## config.mk

```make
export PLATFORM = ihp-sg13g2
export DESIGN_NAME = mmio_mailbox
export DESIGN_NICKNAME = d
export VERILOG_FILES = /design/src/rtl/mmio_mailbox.sv
export SDC_FILE = /design/constraint.sdc
export NUM_CORES = 1
export LEC_CHECK = 0
export BUFFER_PORTS_ARGS = -buffer_cell sg13g2_buf_4
export CORE_MARGIN = 20
export CORE_UTILIZATION = 40
export CTS_BUF_LIST = sg13g2_buf_8
export DETAILED_ROUTE_END_ITERATION = 10
export GPL_ROUTABILITY_DRIVEN = 0
export GPL_TIMING_DRIVEN = 0
export PLACE_DENSITY_LB_ADDON = 0.05
export SLEW_MARGIN = 20
export SYNTH_ARGS = -nofsm -noshare
export SYNTH_HDL_FRONTEND = slang
export SYNTH_SLANG_ARGS = --single-unit
export TNS_END_PERCENT = 50
```

## constraint.sdc

```tcl
create_clock -name clk -period 3.1 [get_ports clk]
set_clock_uncertainty 0.05 [all_clocks]
set_input_delay 0 -clock clk [delete_from_list [all_inputs] [get_ports clk]]
set_output_delay 0 -clock clk [all_outputs]
set_load 0.01 [all_outputs]
```

## src/rtl/mmio_mailbox.sv

```systemverilog
`default_nettype none
// ============================================================================
// Module   : mmio_mailbox
// Purpose  : CPU-bus mailbox with a TX FIFO (CPU -> consumer), an RX FIFO
//            (producer -> CPU), sticky error flags and an RX-available irq.
// Revision : 1.0  initial release
// ============================================================================
module mmio_mailbox #(
  parameter logic [31:0] BASE_ADDR = 32'h0000_1000,
  parameter int          DEPTH     = 8,
  parameter int          AW        = 3
) (
  input  logic        clk,
  input  logic        rst,
  input  logic        ce,
  input  logic        we,
  input  logic [31:0] addr,
  input  logic [3:0]  sel,
  input  logic [31:0] data_i,
  output logic [31:0] data_o,
  output logic [31:0] out_data,
  output logic        out_valid,
  input  logic        out_ready,
  input  logic [31:0] in_data,
  input  logic        in_valid,
  output logic        in_ready,
  output logic        irq
);

  localparam logic [AW:0] FULL      = (AW+1)'(DEPTH);
  localparam logic [1:0]  REG_TX    = 2'd0;
  localparam logic [1:0]  REG_RX    = 2'd1;
  localparam logic [1:0]  REG_STAT  = 2'd2;
  localparam logic [1:0]  REG_CTRL  = 2'd3;

  // FIFO storage (not reset)
  logic [31:0]   tx_mem [DEPTH];
  logic [31:0]   rx_mem [DEPTH];

  logic [AW-1:0] tx_wr_ptr, tx_rd_ptr;
  logic [AW-1:0] rx_wr_ptr, rx_rd_ptr;
  logic [AW:0]   tx_count, rx_count;
  logic          tx_drop, rx_underflow, irq_en;

  logic          hit, bus_wr, bus_rd;
  logic [1:0]    rsel;
  logic [31:0]   wdata_masked;
  logic          ctrl_wr, tx_flush, rx_flush;
  logic          tx_wr_req, tx_full, tx_push, tx_pop;
  logic          rx_rd_req, rx_nonempty, rx_push, rx_pop;
  logic          tx_drop_set, rx_underflow_set;
  logic [31:0]   status;
  logic [1:0]    unused_addr_lsbs;

  assign unused_addr_lsbs = addr[1:0];

  // Bus decode
  assign hit    = ce && (addr[31:4] == BASE_ADDR[31:4]);
  assign bus_wr = hit && we && (sel != 4'b0000);
  assign bus_rd = hit && !we;
  assign rsel   = addr[3:2];

  genvar b;
  generate
    for (b = 0; b < 4; b++) begin : g_byte_mask
      assign wdata_masked[8*b +: 8] = sel[b] ? data_i[8*b +: 8] : 8'h00;
    end
  endgenerate

  assign ctrl_wr  = bus_wr && (rsel == REG_CTRL) && sel[0];
  assign tx_flush = ctrl_wr && data_i[0];
  assign rx_flush = ctrl_wr && data_i[1];

  // TX side: a same-cycle consumer pop never makes room for a full-FIFO push
  assign tx_wr_req   = bus_wr && (rsel == REG_TX);
  assign tx_full     = (tx_count == FULL);
  assign tx_push     = tx_wr_req && !tx_full && !tx_flush;
  assign tx_drop_set = tx_wr_req && tx_full;
  assign tx_pop      = out_valid && out_ready && !tx_flush;

  // RX side: in_ready depends only on the registered count
  assign rx_rd_req        = bus_rd && (rsel == REG_RX);
  assign rx_nonempty      = (rx_count != '0);
  assign rx_pop           = rx_rd_req && rx_nonempty && !rx_flush;
  assign rx_underflow_set = rx_rd_req && !rx_nonempty;
  assign rx_push          = in_valid && in_ready && !rx_flush;

  assign out_valid = (tx_count != '0);
  assign out_data  = tx_mem[tx_rd_ptr];
  assign in_ready  = (rx_count != FULL);
  assign irq       = irq_en && rx_nonempty;

  assign status = {8'(tx_count), 8'(rx_count), 11'b0,
                   irq_en, rx_underflow, tx_drop, tx_full, rx_nonempty};

  always_comb begin
    data_o = 32'h0;
    if (bus_rd) begin
      case (rsel)
        REG_RX:   data_o = rx_nonempty ? rx_mem[rx_rd_ptr] : 32'h0;
        REG_STAT: data_o = status;
        REG_CTRL: data_o = {27'b0, irq_en, 4'b0};
        default:  data_o = 32'h0;
      endcase
    end
  end

  always_ff @(posedge clk) begin
    if (tx_push) tx_mem[tx_wr_ptr] <= wdata_masked;
    if (rx_push) rx_mem[rx_wr_ptr] <= in_data;
  end

  always_ff @(posedge clk or posedge rst) begin
    if (rst) begin
      tx_wr_ptr    <= '0;
      tx_rd_ptr    <= '0;
      tx_count     <= '0;
      rx_wr_ptr    <= '0;
      rx_rd_ptr    <= '0;
      rx_count     <= '0;
      tx_drop      <= 1'b0;
      rx_underflow <= 1'b0;
      irq_en       <= 1'b0;
    end else begin
      if (tx_flush) begin
        tx_wr_ptr <= '0;
        tx_rd_ptr <= '0;
        tx_count  <= '0;
      end else begin
        if (tx_push) tx_wr_ptr <= tx_wr_ptr + 1'b1;
        if (tx_pop)  tx_rd_ptr <= tx_rd_ptr + 1'b1;
        tx_count <= tx_count + {{AW{1'b0}}, tx_push} - {{AW{1'b0}}, tx_pop};
      end

      if (rx_flush) begin
        rx_wr_ptr <= '0;
        rx_rd_ptr <= '0;
        rx_count  <= '0;
      end else begin
        if (rx_push) rx_wr_ptr <= rx_wr_ptr + 1'b1;
        if (rx_pop)  rx_rd_ptr <= rx_rd_ptr + 1'b1;
        rx_count <= rx_count + {{AW{1'b0}}, rx_push} - {{AW{1'b0}}, rx_pop};
      end

      // Set wins over a same-cycle write-1-to-clear
      tx_drop      <= tx_drop_set
                      || (tx_drop && !(ctrl_wr && data_i[3]));
      rx_underflow <= rx_underflow_set
                      || (rx_underflow && !(ctrl_wr && data_i[4]));

      if (ctrl_wr) irq_en <= data_i[2];
    end
  end

endmodule
`default_nettype wire

```

==> flow_metrics.tcl, run 1 <==
set metrics [dict create \
    grt_max_degree 17 \
    dp_hpwl_mm 73.49 \
    postRouteAntennaNets 0 \
    cpPeakStageDelay_ns 0.47 \
    final-setup-viol-count 0 \
    wire_per_inst_um 37.02 \
    cp-startpoint "rx_rd_ptr[0]" \
    syn_area_per_cell_um2 27.44 \
    die_x_um 383.1 \
    n_tap_cell 0 \
    most-common-layout-cells "mux2_1 (542), dfrbpq_1 (535), tiehi (512)" \
    arrival_ns 2.64 \
    placed_cell_area_mm2 0.05344 \
    path_clk_slew_ns 0.03 \
    synth_cell_types 37 \
    multiInputGateArea_mm2 0.01775 \
    p_leak_nw 4138 \
    crit_buf_inv 6 \
    antenna_found_initial 2 \
    synth_seq_area_share 0.5566 \
    power_mw 20.78 \
    register_area_mm2 0.02621 \
    design_area_mm2 0.05694 \
    timing.rr.start "rx_rd_ptr[0]" \
    cp_top_family "buffers and inverters" \
    relSlewSlack 0.7733 \
    drc_errors 0 \
    die_area_mm2 0.1468 \
    crit_top_cell "buf_1" \
    worst_setup_path_start_kind "register" \
    synthCells 1716 \
    cts_root_buf "buf_8" \
    grt_pass1_wl_mm 141.5 \
    yosys_warnings 1 \
    r2r_slack_ns 1.08 \
    cts_made_buffers 84 \
    worstPathRequired_ns 3.05 \
    tightest_slew_ns 0.5683 \
    routed_wirelength_mm 97.44 \
    cts_buffer_depth 3 \
    fmax_mhz 372.2 \
    row_count 90 \
    io_buffers 131 \
    cp-end-kind "output pin" \
    cp_cell_sequence "buf_1, buf_2, buf_1, buf_2, buf_1, mux4_1, nor2b_1, a21oi_1, nor2_1, buf_4" \
    final_nets 2726 \
    cap_viol_max_count 0 \
    drt-initial-drc-count 517 \
    drv_slew 0 \
    wl_metal4_um 923 \
    r2r-end "rx_rd_ptr[1]" \
    fillers 6318 \
    cp_num_cells 10 \
    critical_path_class "register to output pin" \
    area_growth_pct 20.92 \
    dp_slack_ns 0.8673 \
    ir_worst_vdd_v 0.007376 \
    die_height_um 383.1 \
    grt.metal3_usage 0.1480 \
    drv_fanout 1 \
    layout_commonest_cell "mux2_1" \
    wl_metal2_mm 50.78 \
    run_status "finished with violations" \
    via_per_inst 5.807 \
    metal3_length_mm 45.74 \
    insertion_delay_ns 0.39 \
    ioPinCount 173 \
    drive_gt1_frac 0.1444 \
    timing.final.crit_share 0.8668 \
    cts_num_sinks 535 \
    h-tree-depth 4 \
    start_util 0.4039 \
    num_vias 15290 \
    grt_busiest_layer "Metal2" \
    min_period_ns 2.687 \
    cp_max_fo 8 \
    core-area_mm2 0.1166 \
    p_per_area_mw_per_mm2 365.0 \
    violations "fanout limit" \
    synthesis.area_mm2 0.04709 \
    antenna_cells 0 \
    worstHoldPathType "primary input to register" \
    cts_tree "built" \
    grtUsagemetal2 0.2020 \
    reg2regPathDepth 8 \
    finalWorstSetupSlack_ns 0.4130 \
    dr.pass1.iters 4 \
    dp.cells 2460 \
    setup_tns_ns 0 \
    synth-seq-cells 535 \
    grt_pass1_vias 17240 \
    gr-usage-all-layers 0.08637 \
    final_hold_viol_count 0 \
    slowest_stage "buf_1" \
    grt-ovfl-total 0 \
    final_util 0.4884 \
    fin_cells 2632 \
    rsz0062_at_grt "false" \
    critPathCapture "data_o[31]" \
    timing.hold.ws_ns 0.05820 \
    metal4_usage 0.0004269 \
]
[Yosys cell counts, drive strengths merged]
cell type    n  share of area
tiehi        1        0.00015
nand2       14         0.0022
and4         2        0.00062
a21oi       49         0.0097
xor2         2        0.00062
mux4       128           0.10
nor4        12         0.0049
xnor2        8         0.0025
buf        210          0.064
nor3         7         0.0018
nand4        7         0.0016
a22oi       12         0.0028
nand2b       3        0.00058
and2        38         0.0073
inv         18         0.0021
nand3        9         0.0017
and3         2        0.00054
a21o         3        0.00081
or3          5         0.0014
dfrbpq     535           0.56
mux2       569           0.22
nor2        48         0.0074
or2          4        0.00081
o21ai        6         0.0012
nor2b       23         0.0044
a221oi       1        0.00031
[worst min path at each step]
| stage | to | cells after the start | from | slack (ns) |
|---|---|---|---|---|
| final | rx_count[0] | 7 | ce | 0.06 |
| after global routing | rx_count[0] | 7 | ce | 0.05 |
| after CTS | rx_count[0] | 7 | ce | 0.03 |
| after detailed placement | irq_en | 2 | data_i[2] | 0.18 |
| after global placement | irq_en | 2 | data_i[2] | 0.18 |
| after floorplan | irq_en | 1 | data_i[2] | 0.08 |
[sequential cells by signal (all words and copies together) (netlist names)]
signal / cells
irq_en: 1
rx_count: 4
rx_mem: 256
rx_rd_ptr: 3
rx_underflow: 1
rx_wr_ptr: 3
tx_count: 4
tx_drop: 1
tx_mem: 256
tx_rd_ptr: 3
tx_wr_ptr: 3
[cell families (layout without fill, tap and decap cells)]
family | after synthesis | after routing | synth area share
flip-flops | 535 | 535 | 0.5566
multiplexers | 697 | 697 | 0.3239
AND/OR/NAND/NOR | 174 | 174 | 0.03537
other | 1 | 512 | 0.0001541
XOR/XNOR | 10 | 10 | 0.003083
AO/OA/AOI/OAI | 71 | 71 | 0.01471
buffers and inverters | 228 | 633 | 0.06620
[cell type report]
class / count / share of cell area
inverters: 18 / 0.001721
plain buffers: 210 / 0.05302
clock buffers: 97 / 0.04018
repair buffers: 307 / 0.06762
tie cells: 512 / 0.06526
clock inverters: 1 / 0.00009560
multi-input cells: 952 / 0.3118
flip-flops and latches: 535 / 0.4603
[tightest hold or removal path, cell delays in order]
cell,delay (ns)
buf_4,0.06
nand2b_1,0.04
nor4_2,0.08
nand4_1,0.07
buf_2,0.10
xnor2_1,0.09
nor2_1,0.03
[metal layers]
layer,part of all wire,vias to the layer above
Metal5,0,-
Metal4,0.0095,0
Metal3,0.47,94
Metal2,0.52,7105
Metal1,-,8086
[where the power goes]
group | switching, mW | internal, mW
Combinational | 1.55 | 2.84
Clock | 1.84 | 2.30
Sequential | 0.540 | 11.7
[repair_timing]
action / in CTS / in global routing
setup buffers: 0 / 0
resized for setup: 0 / 0
hold buffers: 74 / 0
endpoints found under the setup margin: 0 / 0
endpoints found under the hold margin: 505 / 0
(Power assumes the default switching activity.)
==> inputs of run 2 (changes only) <==
--- a/config.mk
+++ b/config.mk
@@ -5,8 +5,8 @@
 export SDC_FILE = /design/constraint.sdc
 export NUM_CORES = 1
 export LEC_CHECK = 0
+export ABC_CLOCK_PERIOD_IN_PS = 3100
 export BUFFER_PORTS_ARGS = -buffer_cell sg13g2_buf_4
-export CORE_MARGIN = 20
 export CORE_UTILIZATION = 40
 export CTS_BUF_LIST = sg13g2_buf_8
 export DETAILED_ROUTE_END_ITERATION = 10
==> flow_metrics.tcl, run 2 (synthesized netlist as in run 1, its figures left out) <==
set metrics [dict create \
    grt_max_degree 17 \
    violations "fanout limit" \
    via_per_inst 5.788 \
    io_buffers 131 \
    rsz0062_at_grt "false" \
    cp-end-kind "output pin" \
    final_nets 2726 \
    cts_setup_buffers 0 \
    cts_tree "built" \
    p_per_area_mw_per_mm2 364.7 \
    cap_viol_max_count 0 \
    cp_max_fo 8 \
    postRouteAntennaNets 0 \
    drv_fanout 1 \
    most-common-layout-cells "mux2_1 (542), dfrbpq_1 (535), tiehi (512)" \
    worstPathRequired_ns 3.05 \
    run_status "finished with violations" \
    core-area_mm2 0.1166 \
    drc_errors 0 \
    grt-ovfl-total 0 \
    start_util 0.4039 \
    layout_commonest_cell "mux2_1" \
    cts_root_buf "buf_8" \
    routed_wirelength_mm 97.37 \
    reg_top3 "rx_mem x256, tx_mem x256" \
    setup_tns_ns 0 \
    num_vias 15230 \
    antenna_found_initial 0 \
    path_clk_slew_ns 0.04 \
    ir_worst_vdd_v 0.003822 \
    grt_pass1_wl_mm 141.5 \
    area_growth_pct 20.90 \
    dp_hpwl_mm 72.97 \
    dp.cells 2461 \
    final-setup-viol-count 0 \
    insertion_delay_ns 0.38 \
    wire_per_inst_um 36.99 \
    n_tap_cell 0 \
    die_x_um 378.1 \
    drv_slew 0 \
    min_period_ns 2.584 \
    final_util 0.4883 \
    gr-usage-all-layers 0.08888 \
    grt_pass1_vias 17220 \
    fin_cells 2632 \
    h-tree-depth 4 \
    fmax_mhz 387.0 \
    ioPinCount 173 \
    cts_repair_resize_count 0 \
    drive_gt1_frac 0.1444 \
    drt-initial-drc-count 554 \
    p_leak_nw 4130 \
    power_mw 20.76 \
    dr.pass1.iters 4 \
    cts_buffer_depth 3 \
    timing.final.crit_share 0.8334 \
    relSlewSlack 0.7432 \
    cts_made_buffers 84 \
    row_count 90 \
    placed_cell_area_mm2 0.05345 \
    cts_num_sinks 535 \
    antenna_cells 0 \
    die_height_um 378.1 \
    tightest_slew_ns 0.6438 \
    worst_setup_path_start_kind "register" \
    final_hold_viol_count 0 \
    design_area_mm2 0.05693 \
    worstHoldPathType "primary input to register" \
    die_area_mm2 0.1430 \
    arrival_ns 2.53 \
    critical_path_class "register to output pin" \
]
[run 2: changes by cell type in the layout (fill, tap and decap cells not counted), sizes merged]
cell | previous run | this run
buf | 540 | 541
dlygate4sd3 | 74 | 73
[run 2: where the power goes]
group	internal, mW	switching, mW	total, mW
logic	2.84	1.53	4.37
registers	11.7	0.543	12.3
clock network	2.30	1.83	4.13
total	16.9	3.90	20.8
[run 2: area by class of cell]
cell class              instances  area (um^2)
repair buffers                307         3841
multi-input cells             952        17750
fillers                      6364        59660
inverters                      18        97.98
tie cells                     512         3716
clock buffers                  97         2288
plain buffers                 210         3019
clock inverters                 1        5.443
flip-flops and latches        535        26210
[run 2: per-layer routing]
layer / vias to the layer above / wire length, um / global-route usage
Metal1: 8089 / - / -
Metal5: - / 13 / 0
Metal3: 87 / 45000 / 0.1510
Metal4: 3 / 769 / 0.0006450
Metal2: 7054 / 51590 / 0.2087
[run 2: worst max-delay path, stage by stage, from the launching register on]
cell and delay (ns):
dfrbpq_1 0.17, buf_1 0.09, buf_2 0.15, buf_1 0.41, buf_2 0.26, buf_1 0.44, mux4_1 0.34, a21oi_1 0.12
nor2_1 0.07, buf_4 0.10
[run 2: what timing repair did]
action / CTS / global route
hold endpoints to repair: 505 / 0
setup endpoints to repair: 0 / 0
hold buffers: 73 / 0
[run 2: stage by stage]
step	hold WS, ns	setup WS, ns
after global placement	0.1672	1.357
after CTS	0.01040	0.4064
after floorplan	0.07915	1.689
after detailed placement	0.1739	0.8563
after global routing	0.001259	0.2606
final	0.06271	0.5163
[run 2: worst paths after layout]
| kind | cells past startpoint | endpoint | slack [ns] | startpoint |
|---|---|---|---|---|
| hold / removal | 7 | rx_count[0] | 0.06 | addr[14] |
| hold reg to reg | 1 | rx_mem[2][19] | 0.27 | rx_mem[2][19] |
| min in group asynchronous | 4 | tx_rd_ptr[1] | 0.39 | rst |
| setup reg to reg | 12 | rx_mem[5][14] | 1.01 | rx_count[0] |
| max in group asynchronous | 5 | rx_count[3] | 2.25 | rst |
| setup / recovery | 9 | data_o[8] | 0.52 | rx_rd_ptr[0] |
==> inputs of run 3 (changes only) <==
--- a/config.mk
+++ b/config.mk
@@ -5,7 +5,7 @@
 export SDC_FILE = /design/constraint.sdc
 export NUM_CORES = 1
 export LEC_CHECK = 0
-export ABC_CLOCK_PERIOD_IN_PS = 3100
+export ABC_CLOCK_PERIOD_IN_PS = 2200
 export BUFFER_PORTS_ARGS = -buffer_cell sg13g2_buf_4
 export CORE_UTILIZATION = 40
 export CTS_BUF_LIST = sg13g2_buf_8
==> constraint.sdc (replaced) <==
create_clock -name clk -period 2.2 [get_ports clk]
set_clock_uncertainty 0.05 [all_clocks]
set_input_delay 0 -clock clk [delete_from_list [all_inputs] [get_ports clk]]
set_output_delay 0 -clock clk [all_outputs]
set_load 0.01 [all_outputs]
==> flow_metrics.tcl, run 3 (synthesized netlist as in run 1, its figures left out) <==
set metrics [dict create \
    worstHoldPathType "primary input to register" \
    via_per_inst 5.782 \
    timing.hold.ws_ns 0.06297 \
    cts_root_buf "buf_8" \
    cts_tree "built" \
    slowest_stage "buf_1" \
    worst_setup_path_start_kind "register" \
    cp_top_family "buffers and inverters" \
    start_util 0.4039 \
    dp_hpwl_mm 72.97 \
    cp-end-kind "register" \
    cap_viol_max_count 0 \
    run_status "finished with violations" \
    num_vias 15220 \
    grt_pass1_vias 17210 \
    wire_per_inst_um 36.98 \
    h-tree-depth 4 \
    grt_max_degree 17 \
    layout_commonest_cell "mux2_1" \
    placed_cell_area_mm2 0.05345 \
    final_hold_viol_count 0 \
    power_mw 29.26 \
    critical_path_class "register to register" \
    die_height_um 378.1 \
    area_growth_pct 21.14 \
    timing.final.crit_share 0.9472 \
    cts_num_sinks 535 \
    cts_buffer_depth 3 \
    gr-usage-all-layers 0.08879 \
    min_period_ns 2.084 \
    drv_slew 0 \
    design_area_mm2 0.05704 \
    most-common-layout-cells "mux2_1 (542), dfrbpq_1 (534), tiehi (512)" \
    reg2regPathDepth 12 \
    n_tap_cell 0 \
    drv_fanout 1 \
    reg_top3 "rx_mem x256, tx_mem x256" \
    timing.rr.start "rx_count[0]" \
    cpPeakStageDelay_ns 0.30 \
    antenna_found_initial 0 \
    cp_cell_sequence "buf_2, nor3_1, a21oi_1, buf_4, buf_8, buf_1, nand4_1, a21oi_1, buf_4, buf_8, buf_1, mux2_1" \
    ir_worst_vdd_v 0.005473 \
    grt_pass1_wl_mm 141.4 \
    whs_endpoint "tx_mem[3][31]" \
    drc_errors 0 \
    drt-initial-drc-count 597 \
    arrival_ns 2.30 \
    cp_max_fo 8 \
    path_clk_slew_ns 0.03 \
    dr.pass1.iters 4 \
    ioPinCount 173 \
    die_area_mm2 0.1430 \
    worstPathRequired_ns 2.41 \
    r2r-end "rx_mem[5][14]" \
    final-setup-viol-count 0 \
    row_count 90 \
    cts_made_buffers 84 \
    grt-ovfl-total 0 \
    fmax_mhz 479.9 \
    p_per_area_mw_per_mm2 512.9 \
    postRouteAntennaNets 0 \
    io_buffers 131 \
    relSlewSlack 0.7916 \
    antenna_cells 0 \
    p_leak_nw 4128 \
    final_nets 2726 \
    routed_wirelength_mm 97.32 \
    violations "fanout limit" \
    whs_path_depth 4 \
    drive_gt1_frac 0.1562 \
    die_x_um 378.1 \
    r2r_slack_ns 0.12 \
    insertion_delay_ns 0.38 \
    core-area_mm2 0.1166 \
    tightest_slew_ns 0.5226 \
    hp-start "data_i[31]" \
    crit_buf_inv 7 \
]
run 3: per-stage QoR:
| stage | utilization | TNS [ns] | instances | setup WS, ns |
|---|---|---|---|---|
| floorplan | - | 0 | 2227 | 0.7892 |
| global placement | 0.4520 | 0 | 2358 | 0.4574 |
| detailed placement | 0.4584 | -0.07785 | 2461 | -0.04370 |
| CTS | 0.4887 | 0 | 2631 | 0.003267 |
| global route | 0.4892 | -0.0003635 | 2632 | -0.0003635 |
| finish | 0.4892 | 0 | 2632 | 0.1161 |
run 3: power by group:
| group | internal, mW | switching (mW) | total (mW) |
|---|---|---|---|
| clock network | 3.24 | 2.57 | 5.82 |
| registers | 16.5 | 0.779 | 17.3 |
| logic | 4.01 | 2.15 | 6.16 |
run 3: worst max-delay path by stage:
stage	from	end	slack, ns	depth (start not counted)
2_1_floorplan	tx_count[1]	tx_mem[3][10]	0.79	10
3_3_place_gp	rx_rd_ptr[2]	data_o[31]	0.46	6
3_5_place_dp	rx_rd_ptr[0]	data_o[31]	-0.04	10
4_1_cts	rx_rd_ptr[1]	data_o[30]	0.003	9
5_1_grt	rx_count[3]	data_o[11]	-0.0004	10
6_report	rx_count[0]	rx_mem[5][14]	0.12	12
run 3: layer usage:
| metal | GRT usage | wire length (um) | share of wire | up-vias |
|---|---|---|---|---|
| Metal1 | - | - | - | 8081 |
| Metal2 | 0.2084 | 51640 | 0.53 | 7038 |
| Metal3 | 0.1509 | 44760 | 0.46 | 96 |
| Metal4 | 0.0006450 | 767 | 0.0079 | 2 |
| Metal5 | 0 | 147 | 0.0015 | - |
run 3: worst reg2reg max path: stages (launching register included):
cell and delay (ns):
dfrbpq_1 0.17, buf_2 0.13, nor3_1 0.10, a21oi_1 0.09, buf_4 0.12, buf_8 0.08, buf_1 0.16, nand4_1 0.17
a21oi_1 0.10, buf_4 0.15, buf_8 0.10, buf_1 0.30, mux2_1 0.24
run 3: area by class of cell:
class                   count  area [um^2]
repair buffers            309         3961
tie cells                 512         3716
inverters                  18        97.98
plain buffers             208         3005
flip-flops and latches    535        26210
clock buffers              97         2288
multi-input cells         952        17760
fillers                  6353        59550
clock inverters             1        5.443
run 3: repair_timing:
action	CTS	global route
hold buffers	73	0
endpoints found under the hold margin	505	0
gates resized for setup	24	15
endpoints found under the setup margin	47	35
pin swaps	0	1
setup buffers	0	2
cloned	0	0
